### src/rtl/clk_div_multi.sv
// Multi-channel integer clock divider. Each channel has a programmable divisor, a glitch-free enable and a tick strobe.
// Optional macro CLK_DIV_SYNC_EN adds the SyncIn port, which realigns all running channels.
module clk_div_multi #(
  parameter int  NUM_CH  = 2,
  parameter int  DIV_W   = 8,
  parameter int  DEF_DIV = 2,
  localparam int CH_W    = (NUM_CH > 1) ? $clog2(NUM_CH) : 1
) (
  input  logic              ClkIn,
  input  logic              nRst,
  input  logic [NUM_CH-1:0] Enable,
  input  logic              DivWe,
  input  logic [CH_W-1:0]   DivCh,
  input  logic [DIV_W-1:0]  DivVal,
`ifdef CLK_DIV_SYNC_EN
  input  logic              SyncIn,
`endif
  output logic [NUM_CH-1:0] ClkOut,
  output logic [NUM_CH-1:0] TickOut,
  output logic [NUM_CH-1:0] Pending
);

  // state    | meaning
  // ST_IDLE  | counter parked at div-1, output low, waiting for Enable
  // ST_RUN   | generating periods continuously
  // ST_STOP  | Enable dropped; finishing the current period before parking
  typedef enum logic [1:0] {
    ST_IDLE = 2'd0,
    ST_RUN  = 2'd1,
    ST_STOP = 2'd2
  } state_t;

  localparam logic [DIV_W-1:0] ONE   = DIV_W'(1);
  localparam logic [DIV_W-1:0] TWO   = DIV_W'(2);
  localparam logic [DIV_W-1:0] DEF_D = DIV_W'(DEF_DIV);

  logic             w_sync;
  logic [DIV_W-1:0] w_wr_val;

`ifdef CLK_DIV_SYNC_EN
  assign w_sync = SyncIn;
`else
  assign w_sync = 1'b0;
`endif

  // Divisors below 2 cannot form a period with both a high and a low phase.
  assign w_wr_val = (DivVal < TWO) ? TWO : DivVal;

  for (genvar g = 0; g < NUM_CH; g++) begin : g_ch
    state_t           r_state;
    state_t           w_state_nxt;
    logic [DIV_W-1:0] r_cnt;
    logic [DIV_W-1:0] r_div;
    logic [DIV_W-1:0] r_shadow;
    logic             r_pend;
    logic             r_clk;
    logic             r_tick;
    logic             w_wr;
    logic             w_active;
    logic             w_wrap;
    logic             w_apply;
    logic [DIV_W-1:0] w_div_nxt;
    logic [DIV_W-1:0] w_cnt_nxt;
    logic [DIV_W:0]   w_half;

    assign w_wr      = DivWe && (DivCh == CH_W'(g));
    assign w_active  = (r_state != ST_IDLE);
    assign w_wrap    = (r_cnt == r_div - ONE);
    // A new divisor only lands at a period boundary, so a period is never truncated.
    assign w_apply   = r_pend && (!w_active || w_wrap || w_sync);
    assign w_div_nxt = w_apply ? r_shadow : r_div;
    assign w_half    = ({1'b0, w_div_nxt} + {{DIV_W{1'b0}}, 1'b1}) >> 1;

    always_comb begin
      w_state_nxt = r_state;
      w_cnt_nxt   = r_cnt;
      case (r_state)
        ST_IDLE: begin
          w_cnt_nxt = w_div_nxt - ONE;
          if (Enable[g]) w_state_nxt = ST_RUN;
        end
        default: begin
          if (w_sync) begin
            w_cnt_nxt   = '0;
            w_state_nxt = Enable[g] ? ST_RUN : ST_STOP;
          end else if (w_wrap && !Enable[g]) begin
            w_cnt_nxt   = w_div_nxt - ONE;
            w_state_nxt = ST_IDLE;
          end else begin
            w_cnt_nxt   = w_wrap ? '0 : r_cnt + ONE;
            w_state_nxt = Enable[g] ? ST_RUN : ST_STOP;
          end
        end
      endcase
    end

    always_ff @(posedge ClkIn or negedge nRst) begin
      if (!nRst) begin
        r_state  <= ST_IDLE;
        r_cnt    <= DEF_D - ONE;
        r_div    <= DEF_D;
        r_shadow <= DEF_D;
        r_pend   <= 1'b0;
        r_clk    <= 1'b0;
        r_tick   <= 1'b0;
      end else begin
        r_state <= w_state_nxt;
        r_cnt   <= w_cnt_nxt;
        r_div   <= w_div_nxt;
        r_clk   <= ({1'b0, w_cnt_nxt} < w_half);
        r_tick  <= (w_state_nxt != ST_IDLE) && (w_cnt_nxt == '0);
        // A same-edge write wins over apply: the fresh value waits for the next boundary.
        if (w_wr) begin
          r_shadow <= w_wr_val;
          r_pend   <= 1'b1;
        end else if (w_apply) begin
          r_pend   <= 1'b0;
        end
      end
    end

    assign ClkOut[g]  = r_clk;
    assign TickOut[g] = r_tick;
    assign Pending[g] = r_pend;
  end

endmodule

### config.mk
export PLATFORM = ihp-sg13g2
export DESIGN_NAME = clk_div_multi
export DESIGN_NICKNAME = d
export VERILOG_FILES = /design/src/rtl/clk_div_multi.sv
export SDC_FILE = /design/constraint.sdc
export NUM_CORES = 1
export LEC_CHECK = 0
export BUFFER_PORTS_ARGS = -buffer_cell sg13g2_buf_1
export CORE_ASPECT_RATIO = 0.8
export CORE_UTILIZATION = 38
export CTS_CLUSTER_DIAMETER = 100
export DETAILED_ROUTE_END_ITERATION = 8
export SETUP_SLACK_MARGIN = 0.1
export SYNTH_ARGS = -nofsm -noshare
export SYNTH_HDL_FRONTEND = slang
export SYNTH_SLANG_ARGS = --single-unit
### constraint.sdc
create_clock -name ClkIn -period 2.8 [get_ports ClkIn]
set_input_delay 0.14 -clock ClkIn [delete_from_list [all_inputs] [get_ports ClkIn]]
set_output_delay 0.14 -clock ClkIn [all_outputs]
set_load 0.02 [all_outputs]
Yosys cells after proc, flatten, opt, wreduce, memory -nomap -nowiden --
Cells that the tools add are included.
Word-level totals: output and inout port bits 6, flip-flop bits (word level) 58
Operators by class: add/subtract/negate cells 8, bitwise operators 1, order comparisons 3, reduce and logical (&&, ||, !) cells 24, equal/unequal tests 2, mux-type cells 21
Operators by type and width (count):
- 8-bit 2-to-1 mux | 9
- 8-bit by 1-bit subtractor with 8-bit output, second input constant | 4
- 8-bit by 1-bit adder with 9-bit output, second input constant | 2
- 8-bit by 1-bit adder with 8-bit output, second input constant | 2
- 8-bit == test | 2
- 8-bit zero test | 2
- 8-bit less-than comparator | 2
- 2-bit 2-to-1 mux | 8
- 2-bit nonzero test | 6
- 1-bit logical AND | 8
- 8-bit by 2-bit less-than comparator with 1-bit output, second input constant | 1
- 1-bit zero test | 4
- 2-bit zero test | 2
- 1-bit 2-to-1 mux | 4
- 1-bit logical OR | 2
- 1-bit NOT | 1

Longest topological paths before layout --
Gate-level depths: netlist (run 1).
depth after elaboration 10, mapped depth 17, gate-level depth less buffers 13

Worst setup path before layout (run 1) --
OpenSTA, ideal clock, no wires.
path kind register to register, from register g_ch[0].r_div[0], to register g_ch[0].r_clk, setup slack 0.690 ns, buffers on the path 2, data required time 2.665 ns, clock period less this slack 2.110 ns, data arrival time 1.975 ns, setup time 0.135 ns, cell stages (with the launch flop) 15, path through dfrbpq_1 -> buf_16 -> nand2b_2 -> nor3_2 -> a22oi_1 -> a221oi_1 -> a21oi_1 -> buf_4 -> nor2_2 -> mux2_1 -> a221oi_1 -> nor2b_1 -> nor4_2 -> o21ai_1 -> nor4_2
On the way: cells in the longest elaborated chain, start to end 9, elaborated cells on any way between the ends 12, classes of those cells 3 x add/sub; 1 x order compare; 1 x eq/ne; 4 x mux; 3 x reduce/logical
RTL lines:
- start: declaration | RTL line 53 | logic [DIV_W-1:0] r_div;
- start signal: assignment | RTL line 109 | r_div <= w_div_nxt;
- 8-bit by 1-bit subtractor with 8-bit output | RTL line 68 | assign w_wrap = (r_cnt == r_div - ONE);
- 8-bit == test | RTL line 68
- 1-bit logical OR | RTL line 70 | assign w_apply = r_pend && (!w_active || w_wrap || w_sync);
- 1-bit logical AND | RTL line 70
- 8-bit 2-to-1 mux | RTL line 71 | assign w_div_nxt = w_apply ? r_shadow : r_div;
- 8-bit by 1-bit subtractor with 8-bit output | RTL line 79, 87
- 8-bit 2-to-1 mux | RTL line 86 | end else if (w_wrap && !Enable[g]) begin
- 8-bit 2-to-1 mux | RTL line 77 | case (r_state)
- 8-bit less-than comparator * | RTL line 110 | r_clk <= ({1'b0, w_cnt_nxt} < w_half);
- end signal: assignment | RTL line 110
- end: declaration | RTL line 56 | logic r_clk;
Every way passes the cells marked *; elsewhere a longest branch is shown, timed or not. A chain may end at the register's enable or synchronous reset.

Final worst setup path (run 1) --
from register g_ch[0].r_div[2], to register g_ch[0].r_clk
On the way: cells in the longest elaborated chain, start to end 9, elaborated cells on any way between the ends 12, classes of those cells 3 x add/sub; 1 x order compare; 1 x eq/ne; 4 x mux; 3 x reduce/logical
RTL lines:
- 8-bit by 1-bit subtractor with 8-bit output | RTL line 68
- 8-bit == test | RTL line 68
- 1-bit logical OR | RTL line 70
- 1-bit logical AND | RTL line 70
- 8-bit 2-to-1 mux | RTL line 71
- 8-bit by 1-bit subtractor with 8-bit output | RTL line 79, 87
- 8-bit 2-to-1 mux | RTL line 86
- 8-bit 2-to-1 mux * | RTL line 77
- named net g_ch[0].w_cnt_nxt[6] | RTL line 63 | logic [DIV_W-1:0] w_cnt_nxt;
- 8-bit less-than comparator * | RTL line 110
The timed path passes the listed nets; every way through them passes the cells marked *.

==> impl_metrics.env, run 1 <==
export IMPL_syn_cell_area_sq_um=8310
export IMPL_rsz0062_at_grt="no"
export IMPL_nFillCells=1332
export IMPL_ir_drop_v=0.009319
export IMPL_power_density_nw_per_um2=509.9
export IMPL_fanout_violations=1
export IMPL_wire_per_inst_um=29.01
export IMPL_synth_seq_area_share_pct=34.19
export IMPL_wl_metal2_mm=8.298
export IMPL_grt_antenna_before_repair=0
export IMPL_synth_top_area_share_pct=34.19
export IMPL_p_leak_nw=805.9
export IMPL_cts_root_buf="buf_8"
export IMPL_violations="fanout limit"
export IMPL_finalCritPeriodShare_pct=90.69
export IMPL_syn_mean_instance_area_sq_um=14.48
export IMPL_yosys_warnings=1
export IMPL_worstPathMaxFanout=8
export IMPL_routed_via_density=7.074
export IMPL_clk_pin_slew_ns=0.03
export IMPL_crit_slowest_cell="a21o_2"
export IMPL_fin_crit_ns=2.539
export IMPL_cts_tree="built"
export IMPL_synth_top_area_cell="dfrbpq_1"
export IMPL_drive_gt1_share_pct=6.066
export IMPL_synth_most_common_cell="o21ai_1"
export IMPL_seq_area_sq_um=2841
export IMPL_synth_top_cells_by_area="dfrbpq_1, mux2_1, o21ai_1, nand2_1, xnor2_1"
export IMPL_wl_mm=17.70
export IMPL_gp_congestion=0.5242
export IMPL_finalSetupViolCount=0
export IMPL_pin_count=20
export IMPL_worstPathRequired_ns=2.96
export IMPL_synth_top_cells_by_count="o21ai_1, dfrbpq_1, nand2_1"
export IMPL_grt_max_degree=17
export IMPL_grt_pass1_vias=4290
export IMPL_syn_inst=574
export IMPL_max_stage_delay_ns=0.26
export IMPL_hold_class="primary input to flop"
export IMPL_h_tree_depth=4
export IMPL_grt_pass1_wl_mm=28.35
export IMPL_worst_pin_slew_ns=0.3990
export IMPL_cap_violations=0
export IMPL_hpwl_mm=13.87
export IMPL_setup_tns_ns=0
export IMPL_drtAntennaViolNets=0
export IMPL_fmax_mhz=393.8
export IMPL_relSlewSlack_pct=84.09
export IMPL_start_kind="flop"
export IMPL_vias=4315
export IMPL_cts_sinks=58
export IMPL_path_cells="buf_1, nor2b_1, mux2_1, a21oi_1, a221oi_1, a21o_2, buf_2, nand3_1, a221oi_1, buf_1, xnor2_1, o21ai_1, nand3_1, nor2_1, nor4_2"
export IMPL_track_usage_pct=7.285
export IMPL_cts_made_buffers=17
export IMPL_wl_metal3_mm=8.503
export IMPL_final_util_pct=42.36
export IMPL_dr_pass1_iters=4
export IMPL_slew_violations=0
export IMPL_wl_metal4_um=849
export IMPL_arrival_ns=2.70
export IMPL_antenna_cells=0
export IMPL_initial_utilization_pct=39.27
export IMPL_synthFlopType="dfrbpq_1"
export IMPL_status="finished with violations"
export IMPL_finalHoldViolCount=0
export IMPL_synth_seq_cells=58
export IMPL_dieArea_sq_um=33510
export IMPL_synth_distinct_cells=40
export IMPL_die_w_um=200.3
export IMPL_drtIter0Drc=303
export IMPL_overflow=0
export IMPL_syn_nets=588
export IMPL_io_buffers=19
export IMPL_num_rows=34
export IMPL_multi_input_area_sq_um=4710
export IMPL_critical_path_class="flop to flop"
export IMPL_syn_to_final_growth_pct=7.860
export IMPL_core_area_sq_um=21160
export IMPL_endpoint_kind="flop"
export IMPL_clk_latency_ns=0.29
export IMPL_taps=0
export IMPL_fin_nets=620
export IMPL_fp_dieH_um=167.3
export IMPL_clockBufferDepth=2
export IMPL_drc=0
export IMPL_finalClockSkew_ns=0.004715
[final timing paths]
path | to | slack (ns) | cells past startpoint | startpoint
max | g_ch[0].r_clk | 0.26 | 15 | g_ch[0].r_div[2]
min | g_ch[0].r_state[0] | 0.03 | 1 | Enable[0]
max reg2reg | g_ch[0].r_clk | 0.26 | 15 | g_ch[0].r_div[2]
min reg2reg | g_ch[0].r_shadow[7] | 0.33 | 1 | g_ch[0].r_shadow[7]
max in group asynchronous | g_ch[1].r_div[6] | 1.90 | 4 | nRst
min in group asynchronous | g_ch[0].r_cnt[1] | 0.17 | 1 | nRst
[report_power, final]
part	internal (mW)	total, mW	switching (mW)
clock	0.859	1.19	0.327
combinational	0.728	1.67	0.937
sequential	1.48	1.72	0.238
[repair_timing]
action,CTS,global route
hold buffers,1,0
endpoints found under the hold margin,1,0
setup buffers,0,8
setup endpoints to repair,0,4
resized for setup,0,1
[logic make-up (layout without fill, tap and decap cells)]
kind of cell | count (synthesis) | count (layout) | synth area share, %
xor+xnor | 40 | 40 | 6.987
buf+inv | 78 | 114 | 9.171
mux | 37 | 37 | 8.123
flops | 58 | 58 | 34.19
compound gates | 134 | 134 | 16.48
simple gates | 227 | 227 | 25.04
[worst max-delay path: cells and delay by family (launching register included)]
kind	cells	cell delay, ns
buffers and inverters	3	0.42
AND/OR/NAND/NOR	5	0.56
AO/OA/AOI/OAI	5	1.01
multiplexers	1	0.12
flip-flops	1	0.25
XOR/XNOR	1	0.06
[per-stage QoR]
| step | area (sq um) | hold slack, ns | cells | total power, mW | setup slack [ns] |
|---|---|---|---|---|---|
| 2_1_floorplan | 8310 | 0.1722 | 574 | 3.047 | 0.6902 |
| 3_3_place_gp | 8099 | 0.3103 | 578 | 3.263 | 0.2635 |
| 3_5_place_dp | 8099 | 0.2984 | 578 | 3.319 | 0.2075 |
| 4_1_cts | 8898 | 0.01815 | 602 | 4.534 | 0.1932 |
| 5_1_grt | 8963 | 0.007188 | 610 | 4.832 | 0.08227 |
| 6_report | 8963 | 0.02815 | 610 | 4.571 | 0.2606 |
[final cells by class]
cell class                      count  share of cell area [%]
Sequential cell                    58                   31.70
Multi-Input combinational cell    438                   52.55
Clock inverter                      6                  0.3644
Inverter                           25                   1.518
Timing Repair Buffer               66                   5.506
Clock buffer                       17                   8.360
[flip-flops by register name (all words and copies together) (netlist names)]
register,flops
g_ch.r_tick,2
g_ch.r_div,16
g_ch.r_shadow,16
g_ch.r_cnt,16
g_ch.r_clk,2
g_ch.r_state,4
g_ch.r_pend,2
[layer usage]
metal	GRT usage, %	vias to the layer above	share of wire [%]
Metal2	16.58	2035	47
Metal5	0	-	0.25
Metal1	-	2097	-
Metal3	12.75	180	48
Metal4	0.1037	3	4.8
[placed cells by master, fill, tap and decap left out, types with 6 or more instances in the layout]
cell      Yosys  layout
a21o_1       10      10
a21oi_1      33      33
a221oi_1     15      15
a22oi_1      11      11
and2_1       23      23
and3_1        9       9
buf_1        27      62
buf_16        1      16
dfrbpq_1     58      58
inv_1        25      31
mux2_1       35      35
nand2_1      51      51
nand2b_1     19      19
nand3_1      18      18
nand3b_1      6       6
nand4_1       8       8
nor2_1       33      33
nor2b_1      15      14
nor3_1       12      12
nor4_1        9       9
o21ai_1      62      62
xnor2_1      24      24
xor2_1       16      16
No activity file was read; power rests on OpenSTA's default activity.
==> run 2, diff against run 1 <==
- CORE_MARGIN: default -> 20
- PLACE_DENSITY: default -> 0.62
==> run 2 against run 1 <==
Against the previous run: the flow still finishes with violations (fanout limit); critical path depth fell by 1; die area grew 5.6%; global-route usage fell by 0.39 points; sequential power about the same; first-iteration DRC count fell by 22%; clock skew up 0.010 ns; clock-buffer cell count is the same; largest cell class unchanged; highest routed layer unchanged.
==> impl_metrics.env, run 2 (synthesis results as in run 1) <==
export IMPL_status="finished with violations"
export IMPL_violations="fanout limit"
export IMPL_cts_tree="built"
export IMPL_drive_gt1_share_pct=6.414
export IMPL_drc=0
export IMPL_worst_r2r_cell_count=14
export IMPL_overflow=0
export IMPL_clk_latency_ns=0.30
export IMPL_seq_area_sq_um=2841
export IMPL_switching_share_pct=32.62
export IMPL_rsz0062_at_grt="no"
export IMPL_fp_dieH_um=172.3
export IMPL_worstPathMaxFanout=8
export IMPL_cts_made_buffers=17
export IMPL_pin_count=20
export IMPL_wire_per_inst_um=28.62
export IMPL_syn_to_final_growth_pct=7.773
export IMPL_path_cells="nor2_1, nand4_1, mux2_1, nand2_1, a21oi_1, buf_1, buf_1, o21ai_1, a21o_1, a221oi_1, nor2b_1, nor4_2, o21ai_1, nor4_2"
export IMPL_gp_congestion=0.4748
export IMPL_final_common_cell="o21ai_1"
export IMPL_track_usage_pct=6.895
export IMPL_grt_max_degree=17
export IMPL_initial_utilization_pct=39.16
export IMPL_clk_pin_slew_ns=0.03
export IMPL_routed_via_density=6.770
export IMPL_power_frac_seq_pct=37.5
export IMPL_holdPathEnd="g_ch[0].r_state[0]"
export IMPL_clkPwrFrac_pct=26.2
export IMPL_max_stage_delay_ns=0.26
export IMPL_core_area_sq_um=21220
export IMPL_relSlewSlack_pct=84.68
export IMPL_cts_sinks=58
export IMPL_critical_path_class="flop to flop"
export IMPL_crit_slowest_cell="nand4_1"
export IMPL_slew_violations=0
export IMPL_dieArea_sq_um=35370
export IMPL_drtAntennaViolNets=0
export IMPL_wl_mm=17.40
export IMPL_multi_input_area_sq_um=4717
export IMPL_arrival_ns=2.68
export IMPL_reg2reg_from="g_ch[0].r_div[3]"
export IMPL_ir_drop_v=0.009913
export IMPL_fmax_mhz=396.8
export IMPL_die_w_um=205.3
export IMPL_mostFrequentLayoutCells="o21ai_1, buf_1, dfrbpq_1"
export IMPL_worstPathRequired_ns=2.96
export IMPL_power_density_nw_per_um2=508.0
export IMPL_nFillCells=1337
export IMPL_reg_top3="g_ch.r_cnt: 16 flops, g_ch.r_div: 16 flops, g_ch.r_shadow: 16 flops"
export IMPL_endpoint_kind="flop"
export IMPL_power_switching_mw=1.484
export IMPL_finalHoldViolCount=0
export IMPL_dr_pass1_iters=4
export IMPL_rrSetupSlack_ns=0.28
export IMPL_power_frac_comb_pct=36.3
export IMPL_setup_tns_ns=0
export IMPL_clockBufferDepth=2
export IMPL_fanout_violations=1
export IMPL_cts_root_buf="buf_8"
export IMPL_p_leak_nw=811.5
export IMPL_antenna_cells=0
export IMPL_drtIter0Drc=237
export IMPL_fin_nets=618
export IMPL_cap_violations=0
export IMPL_hold_path_depth=1
export IMPL_grt_pass1_vias=4200
export IMPL_io_buffers=19
export IMPL_rr_endpoint="g_ch[0].r_clk"
export IMPL_power_internal_mw=3.064
export IMPL_grt_antenna_before_repair=0
export IMPL_vias=4116
export IMPL_min_from="Enable[0]"
export IMPL_final_util_pct=42.20
export IMPL_taps=0
export IMPL_num_rows=34
export IMPL_finalClockSkew_ns=0.01485
export IMPL_start_kind="flop"
export IMPL_fin_crit_ns=2.520
export IMPL_hold_class="primary input to flop"
export IMPL_finalCritPeriodShare_pct=90.01
export IMPL_finalSetupViolCount=0
export IMPL_hpwl_mm=13.75
export IMPL_worst_pin_slew_ns=0.3842
export IMPL_grt_pass1_wl_mm=27.39
export IMPL_h_tree_depth=4
run 2: cell count changes in the layout (fill, tap and decap cells not counted):
cell,before,now
a21o_2,1,2
a21oi_1,33,32
a21oi_2,2,3
a21o_1,10,9
buf_1,62,60
run 2: how the worst max path moves through the flow:
stage / slack, ns / cells past startpoint / start / end
2_1_floorplan: 0.69 / 14 / g_ch[0].r_div[0] / g_ch[0].r_clk
3_3_place_gp: 0.11 / 13 / g_ch[1].r_div[1] / g_ch[1].r_clk
3_5_place_dp: 0.07 / 13 / g_ch[1].r_div[1] / g_ch[1].r_clk
4_1_cts: 0.19 / 13 / g_ch[1].r_div[1] / g_ch[1].r_clk
5_1_grt: 0.12 / 14 / g_ch[0].r_div[3] / g_ch[0].r_clk
6_report: 0.28 / 14 / g_ch[0].r_div[3] / g_ch[0].r_clk
run 2: cell type report:
type,count,area share [%]
inverters,25,1.519
clock buffers,17,8.367
flip-flops and latches,58,31.73
multi-input cells,438,52.67
clock inverters,6,0.3647
repair buffers,64,5.348
run 2: per-stage QoR:
step	power (mW)	setup slack (ns)	std cells	hold slack [ns]	area [sq um]
2_1_floorplan	3.047	0.6902	574	0.1722	8310
3_3_place_gp	3.273	0.1079	578	0.2930	8098
3_5_place_dp	3.305	0.06959	578	0.2895	8098
4_1_cts	4.528	0.1884	602	0.01709	8900
5_1_grt	4.804	0.1222	608	0.02526	8956
6_report	4.549	0.2797	608	0.02290	8956
run 2: metal layers:
layer	wire [um]	global-route usage [%]	up-vias
Metal4	585	0.1304	4
Metal3	8612	12.08	107
Metal5	8	0	-
Metal2	8194	15.82	1912
Metal1	-	-	2093
run 2: what timing repair did:
item / in CTS / in global routing
pin swaps: 0 / 2
setup buffers: 0 / 6
setup endpoints to repair: 1 / 4
gates resized for setup: 1 / 3
endpoints found under the hold margin: 1 / 0
hold buffers: 1 / 0
cloned: 0 / 0
run 2: worst max-delay path, delay by kind of cell (launching register included):
kind / cells / cell delay [ns]
compound gates: 5 / 0.73
buf+inv: 2 / 0.34
flops: 1 / 0.24
mux: 1 / 0.20
simple gates: 6 / 0.87
run 2: power by group through the flow:
stage,Sequential (mW),Combinational [mW],Clock [mW]
global route,1.74,1.82,1.25
floorplan,1.58,1.47,0
global placement,1.70,1.57,0
CTS,1.70,1.61,1.21
detailed placement,1.71,1.59,0
finish,1.70,1.65,1.19
==> run 3, diff against run 2 <==
- clock period: 2.8 -> 2.6 ns (I/O delays scaled with it)
==> run 3 against run 2 <==
Against the previous run: the run still ends with fanout limit unresolved; non-clock buffer count rose by 20; clock power is 8% higher; design area rose by 2.2%; critical path type unchanged; critical endpoint unchanged.
==> impl_metrics.env, run 3 (synthesis results as in run 1) <==
export IMPL_status="finished with violations"
export IMPL_violations="fanout limit"
export IMPL_crit_slowest_cell="dfrbpq_1"
export IMPL_mostFrequentLayoutCells="buf_1, o21ai_1, dfrbpq_1"
export IMPL_overflow=0
export IMPL_drtIter0Drc=330
export IMPL_routed_via_density=6.954
export IMPL_ir_drop_v=0.008219
export IMPL_initial_utilization_pct=39.16
export IMPL_io_buffers=19
export IMPL_fp_dieH_um=172.3
export IMPL_finalSetupViolCount=0
export IMPL_arrival_ns=2.54
export IMPL_cts_made_buffers=17
export IMPL_final_util_pct=43.13
export IMPL_rrSetupSlack_ns=0.23
export IMPL_min_from="Enable[0]"
export IMPL_place_area_sq_um=8158
export IMPL_wl_mm=17.86
export IMPL_clk_pin_slew_ns=0.03
export IMPL_drive_gt1_share_pct=8.439
export IMPL_finalPower_mw=4.977
export IMPL_dp_slack_ns=-0.04743
export IMPL_max_stage_delay_ns=0.27
export IMPL_drtAntennaViolNets=0
export IMPL_fmax_mhz=421.2
export IMPL_drc=0
export IMPL_slew_violations=0
export IMPL_rr_endpoint="g_ch[0].r_clk"
export IMPL_antenna_cells=0
export IMPL_worst_pin_slew_ns=0.3508
export IMPL_cts_root_buf="buf_8"
export IMPL_pin_count=20
export IMPL_finalClockSkew_ns=0.005918
export IMPL_cts_tree="built"
export IMPL_cap_violations=0
export IMPL_reg_top3="g_ch.r_cnt: 16 flops, g_ch.r_div: 16 flops, g_ch.r_shadow: 16 flops"
export IMPL_worstPathRequired_ns=2.76
export IMPL_crit_end="g_ch[0].r_clk"
export IMPL_track_usage_pct=6.909
export IMPL_p_leak_nw=805.4
export IMPL_critical_path_class="flop to flop"
export IMPL_syn_to_final_growth_pct=10.15
export IMPL_hpwl_mm=13.80
export IMPL_dieArea_sq_um=35370
export IMPL_die_w_um=205.3
export IMPL_setup_slack_ns=0.2258
export IMPL_relSlewSlack_pct=86.01
export IMPL_power_density_nw_per_um2=543.8
export IMPL_placedCellCount=583
export IMPL_grt_pass1_vias=4314
export IMPL_grt_antenna_before_repair=0
export IMPL_design_area_sq_um=9154
export IMPL_stdcell_count=628
export IMPL_finalHoldViolCount=0
export IMPL_clk_latency_ns=0.29
export IMPL_taps=0
export IMPL_path_cells="xor2_1, nor4_1, a21oi_2, a221oi_1, a21oi_1, buf_8, nor2_2, buf_2, mux2_2, xnor2_1, o21ai_1, nand3_1, nor2_1, nor4_2"
export IMPL_gp_congestion=0.4769
export IMPL_endpoint_kind="flop"
export IMPL_num_rows=34
export IMPL_wl_metal3_mm=8.715
export IMPL_finalCritPeriodShare_pct=91.32
export IMPL_rsz0062_at_grt="no"
export IMPL_worst_path_buf_inv=2
export IMPL_grt_max_degree=17
export IMPL_final_common_cell="buf_1"
export IMPL_dr_pass1_iters=5
export IMPL_wl_metal4_um=883
export IMPL_clockBufferDepth=2
export IMPL_cp_num_cells=14
export IMPL_worstPathMaxFanout=8
export IMPL_fin_crit_ns=2.374
export IMPL_wire_per_inst_um=28.44
export IMPL_worst_r2r_cell_count=14
export IMPL_path_delay_family="simple AND/OR/NAND/NOR gates"
export IMPL_top_layer_used="Metal4"
export IMPL_wl_metal2_mm=8.263
export IMPL_crit_start="g_ch[0].r_div[3]"
export IMPL_cts_sinks=58
export IMPL_reg2reg_from="g_ch[0].r_div[3]"
export IMPL_fanout_violations=1
export IMPL_hold_class="primary input to flop"
export IMPL_start_kind="flop"
export IMPL_fin_nets=638
export IMPL_core_area_sq_um=21220
export IMPL_grt_pass1_wl_mm=27.85
export IMPL_vias=4367
export IMPL_h_tree_depth=4
run 3: cell count changes in the layout (fill, tap and decap cells not counted), sizes merged:
cell,delta
buf,+20
run 3: metrics by stage:
stage	setup TNS (ns)	hold WS [ns]
global route	0	0.02828
CTS	0	0.01648
finish	0	0.03502
detailed placement	-0.04743	0.2822
floorplan	0	0.1622
global placement	0	0.2883
run 3: how the worst min path moves through the flow:
stage,endpoint,slack [ns],cells past startpoint
after floorplan,g_ch[0].r_state[0],0.16,0
after CTS,g_ch[0].r_state[0],0.02,1
after global routing,g_ch[0].r_state[0],0.03,1
after detailed placement,g_ch[1].r_state[0],0.28,1
final,g_ch[0].r_state[0],0.04,1
after global placement,g_ch[1].r_state[0],0.29,1
run 3: final cells by class:
cell class,instances,area [sq um]
timing repair buffer,84,653.2
clock inverter,6,32.66
clock buffer,17,749.3
multi-input combinational,438,4737
sequential,58,2845
fill,1305,12070
inverter,25,136.1
run 3: per-layer routing:
layer	GRT usage, %	vias to the layer above
Metal2	15.77	2042
Metal1	-	2133
Metal3	12.25	192
Metal5	0	-
Metal4	0.01304	0
run 3: repair_timing:
item | CTS | global route
setup buffers | 2 | 19
pin swaps | 1 | 12
endpoints found under the hold margin | 1 | 0
hold buffers | 1 | 0
endpoints found under the setup margin | 2 | 7
gates resized for setup | 0 | 13
run 3: worst register-to-register path: stages, from the launching register on:
cell and delay, ns:
dfrbpq_1 0.27, xor2_1 0.17, nor4_1 0.24, a21oi_2 0.09
a221oi_1 0.16, a21oi_1 0.14, buf_8 0.11, nor2_2 0.11
buf_2 0.13, mux2_2 0.23, xnor2_1 0.12, o21ai_1 0.21
nand3_1 0.12, nor2_1 0.10, nor4_2 0.06
run 3: power by group:
| part | internal [mW] | switching [mW] |
|---|---|---|
| registers | 1.60 | 0.258 |
| logic | 0.814 | 1.02 |
| clock network | 0.925 | 0.360 |
